<file path="config.mk">
export PLATFORM = ihp-sg13g2
export DESIGN_NAME = lsu_mem_master
export DESIGN_NICKNAME = d
export VERILOG_FILES = /design/src/rtl/lsu_pkg.sv /design/src/rtl/lsu_lat_counter.sv /design/src/rtl/lsu_mem_master.sv
export SDC_FILE = /design/constraint.sdc
export NUM_CORES = 1
export LEC_CHECK = 0
export BUFFER_PORTS_ARGS = -buffer_cell sg13g2_buf_2
export CORE_MARGIN = 24
export CORE_UTILIZATION = 54
export DETAILED_ROUTE_END_ITERATION = 16
export HOLD_SLACK_MARGIN = 0.02
export PLACE_DENSITY = 0.88
export SYNTH_ARGS = -nofsm -noshare
export SYNTH_HDL_FRONTEND = slang
export SYNTH_SLANG_ARGS = --single-unit
</file>
<file path="constraint.sdc">
create_clock -name clk -period 1.7 [get_ports clk]
set_input_delay 0.17 -clock clk [delete_from_list [all_inputs] [get_ports clk]]
set_output_delay 0.17 -clock clk [all_outputs]
set_load 0.02 [all_outputs]
</file>
<file path="src/rtl/lsu_pkg.sv">
// Shared types and constants for the MEM-stage load/store initiator.
// Imported by lsu_lat_counter and lsu_mem_master.
package lsu_pkg;

    typedef enum logic [1:0] {
        IDLE   = 2'd0,
        ACCESS = 2'd1,
        RESP   = 2'd2
    } lsu_state_e;

    localparam int         WORD_SHIFT = 2;
    localparam logic [1:0] ALIGN_MASK = 2'b11;

    // Kind of response the latched request will produce
    typedef enum logic [1:0] {
        RSP_NONE  = 2'd0,
        RSP_LOAD  = 2'd1,
        RSP_STORE = 2'd2,
        RSP_ERR   = 2'd3
    } rsp_type_e;

    function automatic logic is_misaligned(input logic [1:0] byte_off);
        return (byte_off & ALIGN_MASK) != 2'b00;
    endfunction

endpackage

</file>
<file path="src/rtl/lsu_lat_counter.sv">
// Loadable down-counter timing the memory access window; zero_o marks the
// last access cycle. Saturates at zero.
module lsu_lat_counter
    import lsu_pkg::*;
#(
    parameter int MEM_LAT = 1
) (
    input  logic clk,
    input  logic rst_n,
    input  logic load_i,
    input  logic dec_i,
    output logic zero_o
);

    localparam int                CNT_W    = $clog2(MEM_LAT + 1);
    localparam logic [CNT_W-1:0]  LOAD_VAL = CNT_W'(MEM_LAT - 1);

    logic [CNT_W-1:0] cnt_q, cnt_d;

    always_comb begin
        cnt_d = cnt_q;
        if (load_i) begin
            cnt_d = LOAD_VAL;
        end else if (dec_i && (cnt_q != '0)) begin
            cnt_d = cnt_q - CNT_W'(1);
        end
    end

    always_ff @(posedge clk or negedge rst_n) begin
        if (!rst_n) begin
            cnt_q <= '0;
        end else begin
            cnt_q <= cnt_d;
        end
    end

    assign zero_o = (cnt_q == '0);

endmodule

</file>
<file path="src/rtl/lsu_mem_master.sv">
// MEM-stage load/store initiator driving a word-indexed data memory.
// Define LSU_POST_WRITE_EN to ack stores in their first access cycle.
module lsu_mem_master
    import lsu_pkg::*;
#(
    parameter int MEM_LAT = 1,
    parameter int ADDR_W  = 32,
    parameter int DATA_W  = 32
) (
    input  logic              clk,
    input  logic              rst_n,
    input  logic              req_valid,
    output logic              req_ready,
    input  logic              req_we,
    input  logic [ADDR_W-1:0] req_addr,
    input  logic [DATA_W-1:0] req_wdata,
    output logic              rsp_valid,
    output logic [DATA_W-1:0] rsp_rdata,
    output logic              rsp_err,
    output logic [ADDR_W-1:0] mem_addr,
    output logic [DATA_W-1:0] mem_write_data,
    output logic              mem_memread,
    output logic              mem_memwrite,
    input  logic [DATA_W-1:0] mem_read_data,
    output logic              busy
);

    lsu_state_e        state_q, state_d;
    rsp_type_e         kind_q, kind_d;
    logic              we_q, we_d;
    logic [ADDR_W-1:0] addr_q, addr_d;
    logic [DATA_W-1:0] wdata_q, wdata_d;
    logic [DATA_W-1:0] rdata_q, rdata_d;
    logic              armed_q;
    logic              accept;
    logic              misaligned;
    logic              in_access;
    logic              cnt_zero;

    assign misaligned = is_misaligned(req_addr[1:0]);
    assign in_access  = (state_q == ACCESS);
    // armed_q keeps ready low until the first edge after reset release
    assign req_ready  = armed_q && (state_q != ACCESS);
    assign accept     = req_valid && req_ready;
    assign busy       = (state_q != IDLE);

    lsu_lat_counter #(
        .MEM_LAT (MEM_LAT)
    ) u_lat_cnt (
        .clk    (clk),
        .rst_n  (rst_n),
        .load_i (accept && !misaligned),
        .dec_i  (in_access),
        .zero_o (cnt_zero)
    );

    always_comb begin
        state_d = state_q;
        kind_d  = kind_q;
        we_d    = we_q;
        addr_d  = addr_q;
        wdata_d = wdata_q;
        rdata_d = rdata_q;
        case (state_q)
            ACCESS: begin
                if (cnt_zero) begin
                    if (!we_q) begin
                        rdata_d = mem_read_data;
                    end
`ifdef LSU_POST_WRITE_EN
                    state_d = we_q ? IDLE : RESP;
`else
                    state_d = RESP;
`endif
                end
            end
            default: begin
                // IDLE and RESP share the same accept rules
                state_d = IDLE;
                if (accept) begin
                    rdata_d = '0;
                    if (misaligned) begin
                        state_d = RESP;
                        kind_d  = RSP_ERR;
                        we_d    = 1'b0;
                        wdata_d = '0;
                    end else begin
                        state_d = ACCESS;
                        kind_d  = req_we ? RSP_STORE : RSP_LOAD;
                        we_d    = req_we;
                        addr_d  = req_addr >> WORD_SHIFT;
                        wdata_d = req_we ? req_wdata : '0;
                    end
                end
            end
        endcase
    end

    always_ff @(posedge clk or negedge rst_n) begin
        if (!rst_n) begin
            state_q <= IDLE;
            kind_q  <= RSP_NONE;
            we_q    <= 1'b0;
            addr_q  <= '0;
            wdata_q <= '0;
            rdata_q <= '0;
            armed_q <= 1'b0;
        end else begin
            state_q <= state_d;
            kind_q  <= kind_d;
            we_q    <= we_d;
            addr_q  <= addr_d;
            wdata_q <= wdata_d;
            rdata_q <= rdata_d;
            armed_q <= 1'b1;
        end
    end

    // Memory side is decoded from state so an async reset drops it at once
    assign mem_memread    = in_access && !we_q;
    assign mem_memwrite   = in_access && we_q;
    assign mem_addr       = in_access ? addr_q : '0;
    assign mem_write_data = in_access ? wdata_q : '0;

    assign rsp_err   = (state_q == RESP) && (kind_q == RSP_ERR);
    assign rsp_rdata = ((state_q == RESP) && (kind_q == RSP_LOAD)) ? rdata_q : '0;

`ifdef LSU_POST_WRITE_EN
    logic first_q;

    always_ff @(posedge clk or negedge rst_n) begin
        if (!rst_n) begin
            first_q <= 1'b0;
        end else begin
            first_q <= accept && !misaligned;
        end
    end

    assign rsp_valid = (state_q == RESP) || (in_access && we_q && first_q);
`else
    assign rsp_valid = (state_q == RESP);
`endif

endmodule

</file>
# Word-level counts from Yosys, hierarchy flattened
# Cells that the tools add are included.
[op_classes] reduce_logical=17 eq_ne=7 addsub=1 n_mux=18 bitwise=2
[op_table] cell="two-way mux 32 bit" n=8
[op_table] cell="two-way mux 30 bit" n=1
[op_table] cell="two-way mux 2 bit" n=6
[op_table] cell="logical AND 1 bit" n=8
[op_table] cell="nonzero test 2 bit" n=4
[op_table] cell="AND reduction 3 bit" n=2
[op_table] cell="== test 2 x 1 -> 1 bit, second input constant" n=2
[op_table] cell="== test 2 bit, second input constant" n=2
[op_table] cell="!= test 2 bit, second input constant" n=2
[op_table] cell="two-way mux 1 bit" n=3
[op_table] cell="zero test 1 bit" n=2
[op_table] cell="!= test 2 x 1 -> 1 bit, second input constant" n=1
[op_table] cell="inverter 1 bit" n=2
[op_table] cell="AND reduction 2 bit" n=1
[op_table] cell="subtractor 1 bit, second input constant" n=1
[totals] reg_bits=101

# Longest topological paths before layout
# Gate-level depths: netlist of run 1.
[depth] depth_word=5 mapped_depth=6

# Hierarchy
# A second synthesis of run 1 with hierarchy kept.
[hier_totals] cells_unflattened=491 area_unflattened_um2=8667.3
[modules_own_cells] module="lsu_mem_master" area_each_um2=8591.1 n_inst=1 cells_each=488
[modules_own_cells] module="lsu_lat_counter" area_each_um2=76.2 n_inst=1 cells_each=3

# Worst setup path before layout of run 1
# Ideal clock, no wire load.
[synth_timing] path_kind="register to output" start="register state_q[1]" end="output port rsp_rdata[22]" slack_ps=569 t_arrival_ps=961 required_ps=1530 path_stages_with_launch=5 path_buffers=1 cell_sequence="dfrbpq_1 -> nor2b_1 -> nand2_1 -> buf_1 -> nor3_1"
[synth_between] elab_chain_len=3
[synth_lines] item="from (decl)" line="lsu_mem_master.sv:28" text="lsu_state_e state_q, state_d;"
[synth_lines] item="from (signal assigned)" line="lsu_mem_master.sv:109" text="state_q <= state_d;"
[synth_lines] item="== test 2 bit"
[synth_lines] item="named net rsp_valid" line="lsu_mem_master.sv:17" text="output logic rsp_valid,"
[synth_lines] item="logical AND 1 bit" line="lsu_mem_master.sv:126" text="assign rsp_rdata = ((state_q == RESP) && (kind_q == RSP_LOAD)) ? rdata_q : '0;"
[synth_lines] item="two-way mux 32 bit" line="lsu_mem_master.sv:126"
[synth_lines] item="to (decl)" line="lsu_mem_master.sv:18" text="output logic [DATA_W-1:0] rsp_rdata,"
# The timed path passes the listed nets, and every way through them passes these cells.

# Worst setup path after layout of run 1
[layout_timing] start="register state_q[1]" end="output port rsp_rdata[3]"
[layout_between] elab_chain_len=3
[layout_lines] item="== test 2 bit" line="lsu_mem_master.sv:126"
[layout_lines] item="logical AND 1 bit" line="lsu_mem_master.sv:126"
[layout_lines] item="two-way mux 32 bit" line="lsu_mem_master.sv:126"
# No other way between the ends.

==> run metrics, run 1 <==
Std-Cell Rows=32; Crit Path Class=reg -> out; Core ar.=15200 um2; Power per Cell Area=~450 nW/um2; worst r2r dst=addr_q[19]$_DFFE_PN0P_; WHS=about 0.039 ns; largest net degree at the start of global routing=17; Crit. End Element=primary output; largest area contributor in the netlist=dfrbpq_1; Placement Setup Slack=0.255 ns; Vias/cell=about 5.6; Tot GR Track Use=0.104; Hold Path End=wdata_q[17]$_DFFE_PN0P_; largest family of logic cells by synthesized area=simple AND/OR/NAND/NOR gates; pins over their fanout limit=1; worst skew pair latency=0.33 ns; H-tree Lvls=4; simple-gate share of the synthesized area=0.153; clk sinks=101; Antenna diodes=0; First-pass DRT Iterations=4; initial core utilization=0.564; Synth Instances=490; GR Overflow Total=0; Slew Viols, Final=0; Yosys reg bits=101; clk root buf=buf_4; area grow syn2layout=45.0%; FF-to-FF Start=state_q[0]$_DFFE_PN0P_; sequential area share after synthesis=0.577; maximum clock rate=about 620 MHz; Hold Fails Final Rpt=0; violated checks=fanout limit; register-to-register setup slack=0.34 ns; data required time of the worst path=1.53 ns; placed instance area=approximately 11000 um2; final worst slack=0.0867 ns; Avg WL per Cell=just under 30 um; Tot Pwr=5.58 mW; Setup TNS=0 ns; first-pass GRT wire length=35500 um; LEAKAGE=296 nW; Die Wd=174 um; synth top area cells=dfrbpq_1, o21ai_1, and2_1; area fraction of the dominant cell type after synthesis=0.577; Worst Hold Launch=req_wdata[17]; Boundary Pins=202; Final Setup Violations=0; Compound-Gate Fraction of Synth Area=0.108; die height=174 um; Synth Warn #=1; fill count=535; die area=30300 um2; Slew @ Worst Pin=roughly 0.25 ns; Max clock buf depth=2; Final ANT Viol Nets=0; area share of xor/xnor cells in the synthesized design=0; CTS tree=built; crit path DAT=1.44 ns; initial antenna violation count=0; Buffers on Ports=~200; DR vias=4728; Avg Inst Size Synth=17.5 um2; WL final=25200 um; share of post-route cells with drive strength above 1=0.271; Finished Cell Area=12400 um2; Period minus WS final=about 1.6 ns; R2R cell count=6; Final Cycle Share=0.949; Crit Path Max Fanout=8; n_taps=0; Iter 0 DRT Violations=between 300 and 400; proportion of synthesized area in mux cells=0.0656; Nets=935; Max-Cap Viols=0; DRC=0; total CTS buffers=17; Synth Cell Area=8580 um2; CTS clk-pin slew, worst paths=0.04 ns; outcome=finished, violations left; startpoint types=register; max_slew headroom=0.898; dpl hpwl=18200 um; placer's final routability congestion estimate=between 0.6 and 0.7; post-synth cell types=22; Hold Crit Class=in -> reg; number of global-route vias before repair=4750; peak supply drop=7.99 mV; skew final=0.00676 ns; Worst Hold Depth=3
[layer usage]
metal,wire (um),vias to the layer above,global-route usage
Metal2,13600,2190,0.270
Metal5,0,-,0
Metal4,1140,0,0.00189
Metal1,-,2376,-
Metal3,10500,162,0.157
[logic make-up (layout without fill, tap and decap cells)]
| kind of cell | count (synthesis) | after routing |
|---|---|---|
| compound gates | 101 | 101 |
| buf+inv | 110 | 463 |
| flops | 101 | 101 |
| mux | 31 | 31 |
| other cells | 2 | 3 |
| simple gates | 145 | 145 |
[worst max-delay path by stage]
stage                                 startpoint                end  slack, ns
after floorplan           state_q[1]$_DFFE_PN0P_      rsp_rdata[22]       0.57
after global placement    state_q[0]$_DFFE_PN0P_  mem_write_data[5]       0.34
after detailed placement  state_q[0]$_DFFE_PN0P_       mem_addr[14]       0.25
after CTS                 state_q[0]$_DFFE_PN0P_       mem_addr[14]      0.004
after global routing      state_q[1]$_DFFE_PN0P_       rsp_rdata[3]      -0.04
final                     state_q[1]$_DFFE_PN0P_       rsp_rdata[3]       0.09
[power by group]
part           internal (mW)  switching, mW  total (mW)
clock network          0.729          0.577        1.31
registers               3.57         0.0918        3.66
logic                  0.338          0.279       0.617
total                   4.64          0.948        5.58
[final cells by class]
cell class | count | area [um2] | area share
flip-flops and latches | 101 | 4950 | 0.398
repair buffers | 367 | 3840 | 0.309
multi-input cells | 277 | 2810 | 0.226
clock buffers | 17 | 392 | 0.0315
inverters | 68 | 370 | 0.0298
clock inverters | 11 | 59.9 | 0.00481
tie cells | 3 | 21.8 | 0.00175
[synthesized netlist by cell type (all sizes together)]
library cell / instances
nand4: 1
or2: 1
nor3: 33
inv: 68
o21ai: 98
nand3: 32
a22oi: 2
a21o: 1
nor4: 1
nor2: 4
nand2: 5
tiehi: 1
nand2b: 1
and2: 65
tielo: 1
dfrbpq: 101
nor2b: 2
mux2: 31
buf: 42
[worst max-delay path, stage by stage, from the launching register on]
cell and delay [ns]:
dfrbpq_1 0.22, nor2b_1 0.16, nand2_2 0.13, buf_1 0.13, buf_1 0.16, nor3_1 0.15, buf_2 0.15
[per-stage QoR]
step,std cells,utilization
finish,844,0.818
global route,844,0.818
CTS,820,0.793
detailed placement,725,0.691
global placement,725,0.691
floorplan,491,-
[layout by cell type (no fill, tap or decap)]
master,netlist,routed
buf_8,7,16
tiehi,1,1
inv_1,68,79
or2_1,1,1
nor2b_1,2,1
nand2_2,0,1
and2_1,65,65
nor4_2,1,1
tielo,1,2
o21ai_1,98,98
a21o_1,1,1
dlygate4sd3_1,0,88
nand3_1,32,32
nand2_1,5,4
nand4_1,1,1
buf_4,1,1
buf_2,10,209
nor3_1,33,33
mux2_1,31,31
nand2b_1,1,1
a22oi_1,2,2
nor2b_2,0,1
dfrbpq_1,101,101
buf_1,24,70
nor2_1,4,4
[flip-flops by register name, summed over array words and instances (netlist names)]
register         flops
rdata_q             32
wdata_q             32
addr_q              30
kind_q               2
state_q              2
armed_q              1
u_lat_cnt.cnt_q      1
we_q                 1
[timing repair]
action | CTS | global route
endpoints found under the setup margin | 24 | 40
hold endpoints to repair | 68 | 21
setup buffers | 0 | 3
resized for setup | 1 | 8
hold buffers | 67 | 21
cloned | 0 | 0
(Power assumes the default switching activity.)
==> run 2: changes to the inputs <==
--- a/config.mk
+++ b/config.mk
@@ -7,10 +7,10 @@
 export LEC_CHECK = 0
 export BUFFER_PORTS_ARGS = -buffer_cell sg13g2_buf_2
 export CORE_MARGIN = 24
-export CORE_UTILIZATION = 54
+export CORE_UTILIZATION = 50
 export DETAILED_ROUTE_END_ITERATION = 16
 export HOLD_SLACK_MARGIN = 0.02
-export PLACE_DENSITY = 0.88
+export PLACE_DENSITY = 0.82
 export SYNTH_ARGS = -nofsm -noshare
 export SYNTH_HDL_FRONTEND = slang
 export SYNTH_SLANG_ARGS = --single-unit
==> constraint.sdc (replaced) <==
create_clock -name clk -period 1.6 [get_ports clk]
set_input_delay 0.16 -clock clk [delete_from_list [all_inputs] [get_ports clk]]
set_output_delay 0.16 -clock clk [all_outputs]
set_load 0.02 [all_outputs]
==> run 2 against run 1 <==
Against the previous run:
- the run still ends with fanout limit unresolved
- clock power up 5%
- final cell count up 0.47%
- count of clock-buffer cells in the layout unchanged
- hold slack better by 0.018 ns
- global-route usage down 0.36 points
- routed wire length down 3.9%
- clock skew down 0.0011 ns
- register-to-register slack worse by 0.09 ns
- sequential share of layout area down 0.33 points
- power up 6.1%
- sequential cell count unchanged
- critical path type unchanged
- critical endpoint is now mem_write_data[3]
==> run metrics, run 2 (same netlist as run 1, synthesis figures left out) <==
Hold Crit Class=in -> reg; CP bufs+invs=4; worst skew pair latency=between 0.3 and 0.4 ns; CP top delay family=buffers and inverters; Metal3 WL=10500 um; Placement Setup Slack=0.120 ns; outcome=finished, violations left; Slew Viols, Final=0; RSZ-0062 raised after global routing=true; max_slew headroom=0.911; Final Non-Filler Cells=848; Final Setup Violations=0; CP peak stage delay=0.20 ns; Crit path top cell by count=buf_2; CTS clk-pin slew, worst paths=0.04 ns; LEAKAGE=353 nW; n_taps=0; Tot Pwr=5.92 mW; Worst Hold Depth=3; worst path cell trace=nor2b_2, buf_4, buf_2, buf_2, and2_1, buf_2; total CTS buffers=17; DR WL Metal4=approximately 900 um; Crit. End Element=primary output; largest registers=rdata_q x32, wdata_q x32, addr_q x30; number of global-route vias before repair=4829; Tot GR Track Use=0.101; DR vias=between 4000 and 5000; Hold Fails Final Rpt=0; first-pass GRT wire length=roughly 36000 um; Iter 0 DRT Violations=326; Final ANT Viol Nets=0; peak supply drop=4.83 mV; DRC=0; data required time of the worst path=between 1 and 1.5 ns; H-tree Lvls=4; First-pass DRT Iterations=4; placer's final routability congestion estimate=0.589; Power per Cell Area=around 470 nW/um2; Slew @ Worst Pin=0.224 ns; area grow syn2layout=46.2%; largest net degree at the start of global routing=17; initial antenna violation count=0; die area=32000 um2; Max-Cap Viols=0; violated checks=fanout limit; Final Cycle Share=0.932; Setup TNS=0 ns; pins over their fanout limit=1; WL final=24200 um; die height=between 150 and 200 um; Crit Path Class=reg -> out; GR Overflow Total=0; Core ar.=16300 um2; WHS=0.0565 ns; Period minus WS final=1.49 ns; skew final=0.00568 ns; maximum clock rate=671 MHz; crit path DAT=roughly 1.3 ns; R2R cell count=7; Std-Cell Rows=33; Metal2 WL=12700 um; Crit Path Max Fanout=8; CTS tree=built; startpoint types=register; Vias/cell=5.64; Antenna diodes=0; Nets=939; Buffers on Ports=199; most common cell after layout, fill and taps aside=buf_2; Die Wd=179 um; dpl hpwl=17600 um; Max clock buf depth=2; CP max stage cell=dfrbpq_1; Crit. path cell count=6; clk sinks=101; Avg WL per Cell=28.5 um; initial core utilization=0.527; most frequent cells in the layout=buf_2, dfrbpq_1, o21ai_1; placed cell count=just over 700; share of post-route cells with drive strength above 1=0.276; Boundary Pins=202; final worst slack=0.109 ns; clk root buf=buf_4
-- run 2: worst paths after layout --
check	startpoint	slack, ns	end
max	state_q[0]$_DFFE_PN0P_	0.11	mem_write_data[3]
min	req_wdata[30]	0.06	wdata_q[30]$_DFFE_PN0P_
max reg2reg	state_q[0]$_DFFE_PN0P_	0.25	rdata_q[26]$_DFFE_PN0P_
min reg2reg	wdata_q[0]$_DFFE_PN0P_	0.30	wdata_q[0]$_DFFE_PN0P_
max in group asynchronous	rst_n	0.99	wdata_q[13]$_DFFE_PN0P_
min in group asynchronous	rst_n	0.08	wdata_q[6]$_DFFE_PN0P_
-- run 2: routing by layer --
| metal | part of all wire | vias up | global-route usage |
|---|---|---|---|
| Metal5 | 0.00091 | - | 0 |
| Metal2 | 0.53 | 2216 | 0.255 |
| Metal4 | 0.038 | 2 | 0.00313 |
| Metal3 | 0.44 | 181 | 0.156 |
| Metal1 | - | 2383 | - |
-- run 2: power by group --
group | switching (mW) | internal [mW]
registers | 0.0932 | 3.79
clock network | 0.600 | 0.774
logic | 0.296 | 0.368
total | 0.988 | 4.94
-- run 2: repair_timing --
action                     CTS  global route
setup endpoints to repair   53            47
gates resized for setup      1            12
hold buffers                91             3
setup buffers                3             0
hold endpoints to repair    92             3
-- run 2: area by class of cell --
type | instances | area, um2
multi-input combinational | 277 | 2810
inverter | 68 | 370
clock buffer | 17 | 392
tie | 3 | 21.8
sequential | 101 | 4950
fill | 642 | 3740
clock inverter | 11 | 59.9
timing repair buffer | 371 | 3940
-- run 2: worst register-to-register path: cells and delay by family (launching register included) --
| family | cells | stage delay [ns] |
|---|---|---|
| DFF | 1 | 0.20 |
| and+or+nand+nor | 2 | 0.29 |
| AOI/OAI and AO/OA | 1 | 0.06 |
| buffers and inverters | 4 | 0.66 |
-- run 2: metrics by stage --
| step | area [um2] | util |
|---|---|---|
| floorplan | 8580 | - |
| global placement | 10500 | 0.645 |
| detailed placement | 10500 | 0.645 |
| CTS | 12500 | 0.765 |
| global route | 12500 | 0.770 |
| finish | 12500 | 0.770 |
==> run 3: changes to the inputs <==
--- a/config.mk
+++ b/config.mk
@@ -5,12 +5,12 @@
 export SDC_FILE = /design/constraint.sdc
 export NUM_CORES = 1
 export LEC_CHECK = 0
-export BUFFER_PORTS_ARGS = -buffer_cell sg13g2_buf_2
 export CORE_MARGIN = 24
-export CORE_UTILIZATION = 50
+export CORE_UTILIZATION = 59
 export DETAILED_ROUTE_END_ITERATION = 16
+export DONT_BUFFER_PORTS = 1
 export HOLD_SLACK_MARGIN = 0.02
-export PLACE_DENSITY = 0.82
+export PLACE_DENSITY = 0.79
 export SYNTH_ARGS = -nofsm -noshare
 export SYNTH_HDL_FRONTEND = slang
 export SYNTH_SLANG_ARGS = --single-unit
==> constraint.sdc (replaced) <==
create_clock -name clk -period 1.8 [get_ports clk]
set_input_delay 0.18 -clock clk [delete_from_list [all_inputs] [get_ports clk]]
set_output_delay 0.18 -clock clk [all_outputs]
set_load 0.02 [all_outputs]
==> run 3 against run 2 <==
Against the previous run:
- the flow still finishes with violations (fanout limit)
- clock power fell by 9%
- via count is 17% lower
- global-route usage rose by 0.13 points
- largest power group unchanged
- setup slack improved by 0.0095 ns
- clock skew fell by 0.0016 ns
==> run metrics, run 3 (same netlist as run 1, synthesis figures left out) <==
pins over their fanout limit=2; Iter 0 DRT Violations=slightly above 300; Crit. End Element=primary output; startpoint types=register; Crit path top cell by count=buf_1; fin util=0.758; data required time of the worst path=about 1.6 ns; CP top delay family=simple AND/OR/NAND/NOR gates; Crit Path Class=reg -> out; Gate power share=0.096; Slew Viols, Final=0; fill count=540; Boundary Pins=about 200; Hold Crit Class=in -> reg; area grow syn2layout=24.8%; violated checks=fanout limit; crit path DAT=1.50 ns; Tot GR Track Use=0.102; Vias/cell=6.27; peak supply drop=6.53 mV; Crit Path Max Fanout=8; first-pass GRT wire length=31800 um; Nets=726; Slew @ Worst Pin=0.473 ns; CTS clk-pin slew, worst paths=roughly 0.04 ns; RSZ-0062 raised after global routing=true; Max clock buf depth=2; Sequential Power Share=0.665; n_taps=0; Tot Pwr=5.19 mW; Core ar.=14100 um2; clk sinks=101; number of global-route vias before repair=slightly above 4000; GR Overflow Total=0; clk root buf=buf_4; Antenna diodes=0; Net Sw Power=0.870 mW; largest registers=rdata_q x32, wdata_q x32, addr_q x30; dpl hpwl=15000 um; worst skew pair latency=0.34 ns; Switching Fraction=0.168; Buffers on Ports=0; worst path cell trace=nor2b_1, nand2_2, buf_1, buf_1, nor3_1; Final Setup Violations=0; Period minus WS final=1.68 ns; max_slew headroom=0.811; die area=28400 um2; clock power share=0.238; CTS tree=built; placer's final routability congestion estimate=0.614; Final Cycle Share=0.934; H-tree Lvls=4; DR vias=3980; total CTS buffers=17; DRC=0; initial antenna violation count=0; Std-Cell Rows=31; Avg WL per Cell=34.4 um; CP bufs+invs=2; initial core utilization=0.608; Int Pwr=4.32 mW; Max-Cap Viols=0; CP peak stage delay=0.31 ns; skew final=roughly 0.0040 ns; WL final=21800 um; Hold Fails Final Rpt=0; largest net degree at the start of global routing=102; First-pass DRT Iterations=4; Die Wd=169 um; CP max stage cell=nor3_1; die height=169 um; most frequent cells in the layout=dfrbpq_1, dlygate4sd3_1, o21ai_1; most common cell after layout, fill and taps aside=dfrbpq_1; share of post-route cells with drive strength above 1=0.0409; maximum clock rate=595 MHz; outcome=finished, violations left; LEAKAGE=310 nW; Final ANT Viol Nets=0; Power per Cell Area=485 nW/um2
==> run 3: cell count changes in the layout (fill, tap and decap cells not counted), sizes merged <==
cell	before	now
dlygate4sd3	94	99
buf	294	76
==> run 3: area by class of cell <==
cell class,count,area (um2),area share
sequential,101,4950,0.462
tie,3,21.8,0.00203
clock buffer,17,392,0.0366
timing repair buffer,158,2100,0.196
inverter,68,370,0.0346
multi-input combinational,277,2810,0.263
clock inverter,11,59.9,0.00560
==> run 3: what timing repair did <==
action,in CTS,in global routing
setup endpoints to repair,0,21
hold buffers,97,3
setup buffers,0,0
hold endpoints to repair,169,5
gates resized for setup,0,5
==> run 3: worst reg2reg max path, delay by kind of cell (launching register included) <==
kind          cells  stage delay, ns
buf+inv           2            0.36
flops             1            0.20
mux               1            0.20
simple gates      2            0.48
==> run 3: power groups by stage <==
stage	Sequential [mW]	Combinational, mW	Clock, mW
floorplan	3.45	0.265	0
global placement	3.47	0.298	0
detailed placement	3.48	0.313	0
CTS	3.45	0.451	1.26
global route	3.47	0.544	1.35
finish	3.45	0.500	1.24
==> run 3: through the flow <==
step | hold WS (ns) | setup WS (ns) | area [um2] | setup TNS, ns | std cells
floorplan | 0.249 | 0.659 | 8580 | 0 | 491
global route | 0.0501 | -0.0200 | 10700 | -0.0441 | 635
finish | 0.0633 | 0.119 | 10700 | 0 | 635
global placement | 0.254 | 0.438 | 8570 | 0 | 507
CTS | -0.0279 | 0.0274 | 10600 | 0 | 632
detailed placement | 0.257 | 0.383 | 8570 | 0 | 507
==> run 3: worst paths after layout <==
| check | startpoint | to | slack, ns | depth (start not counted) |
|---|---|---|---|---|
| setup / recovery | state_q[1]$_DFFE_PN0P_ | rsp_rdata[12] | 0.12 | 5 |
| hold / removal | req_addr[1] | addr_q[24]$_DFFE_PN0P_ | 0.06 | 2 |
| setup reg to reg | armed_q$_DFF_PN0_ | addr_q[1]$_DFFE_PN0P_ | 0.44 | 5 |
| hold reg to reg | wdata_q[0]$_DFFE_PN0P_ | wdata_q[0]$_DFFE_PN0P_ | 0.29 | 2 |
| max in group asynchronous | rst_n | rdata_q[29]$_DFFE_PN0P_ | 1.31 | 1 |
| min in group asynchronous | rst_n | wdata_q[8]$_DFFE_PN0P_ | 0.13 | 1 |
==> run 3: routing by layer <==
layer	track usage	vias up	part of all wire	wire, um
Metal5	0	-	0	0
Metal2	0.268	1882	0.54	11900
Metal3	0.151	147	0.41	9000
Metal4	0.00206	0	0.044	953
Metal1	-	1951	-	-
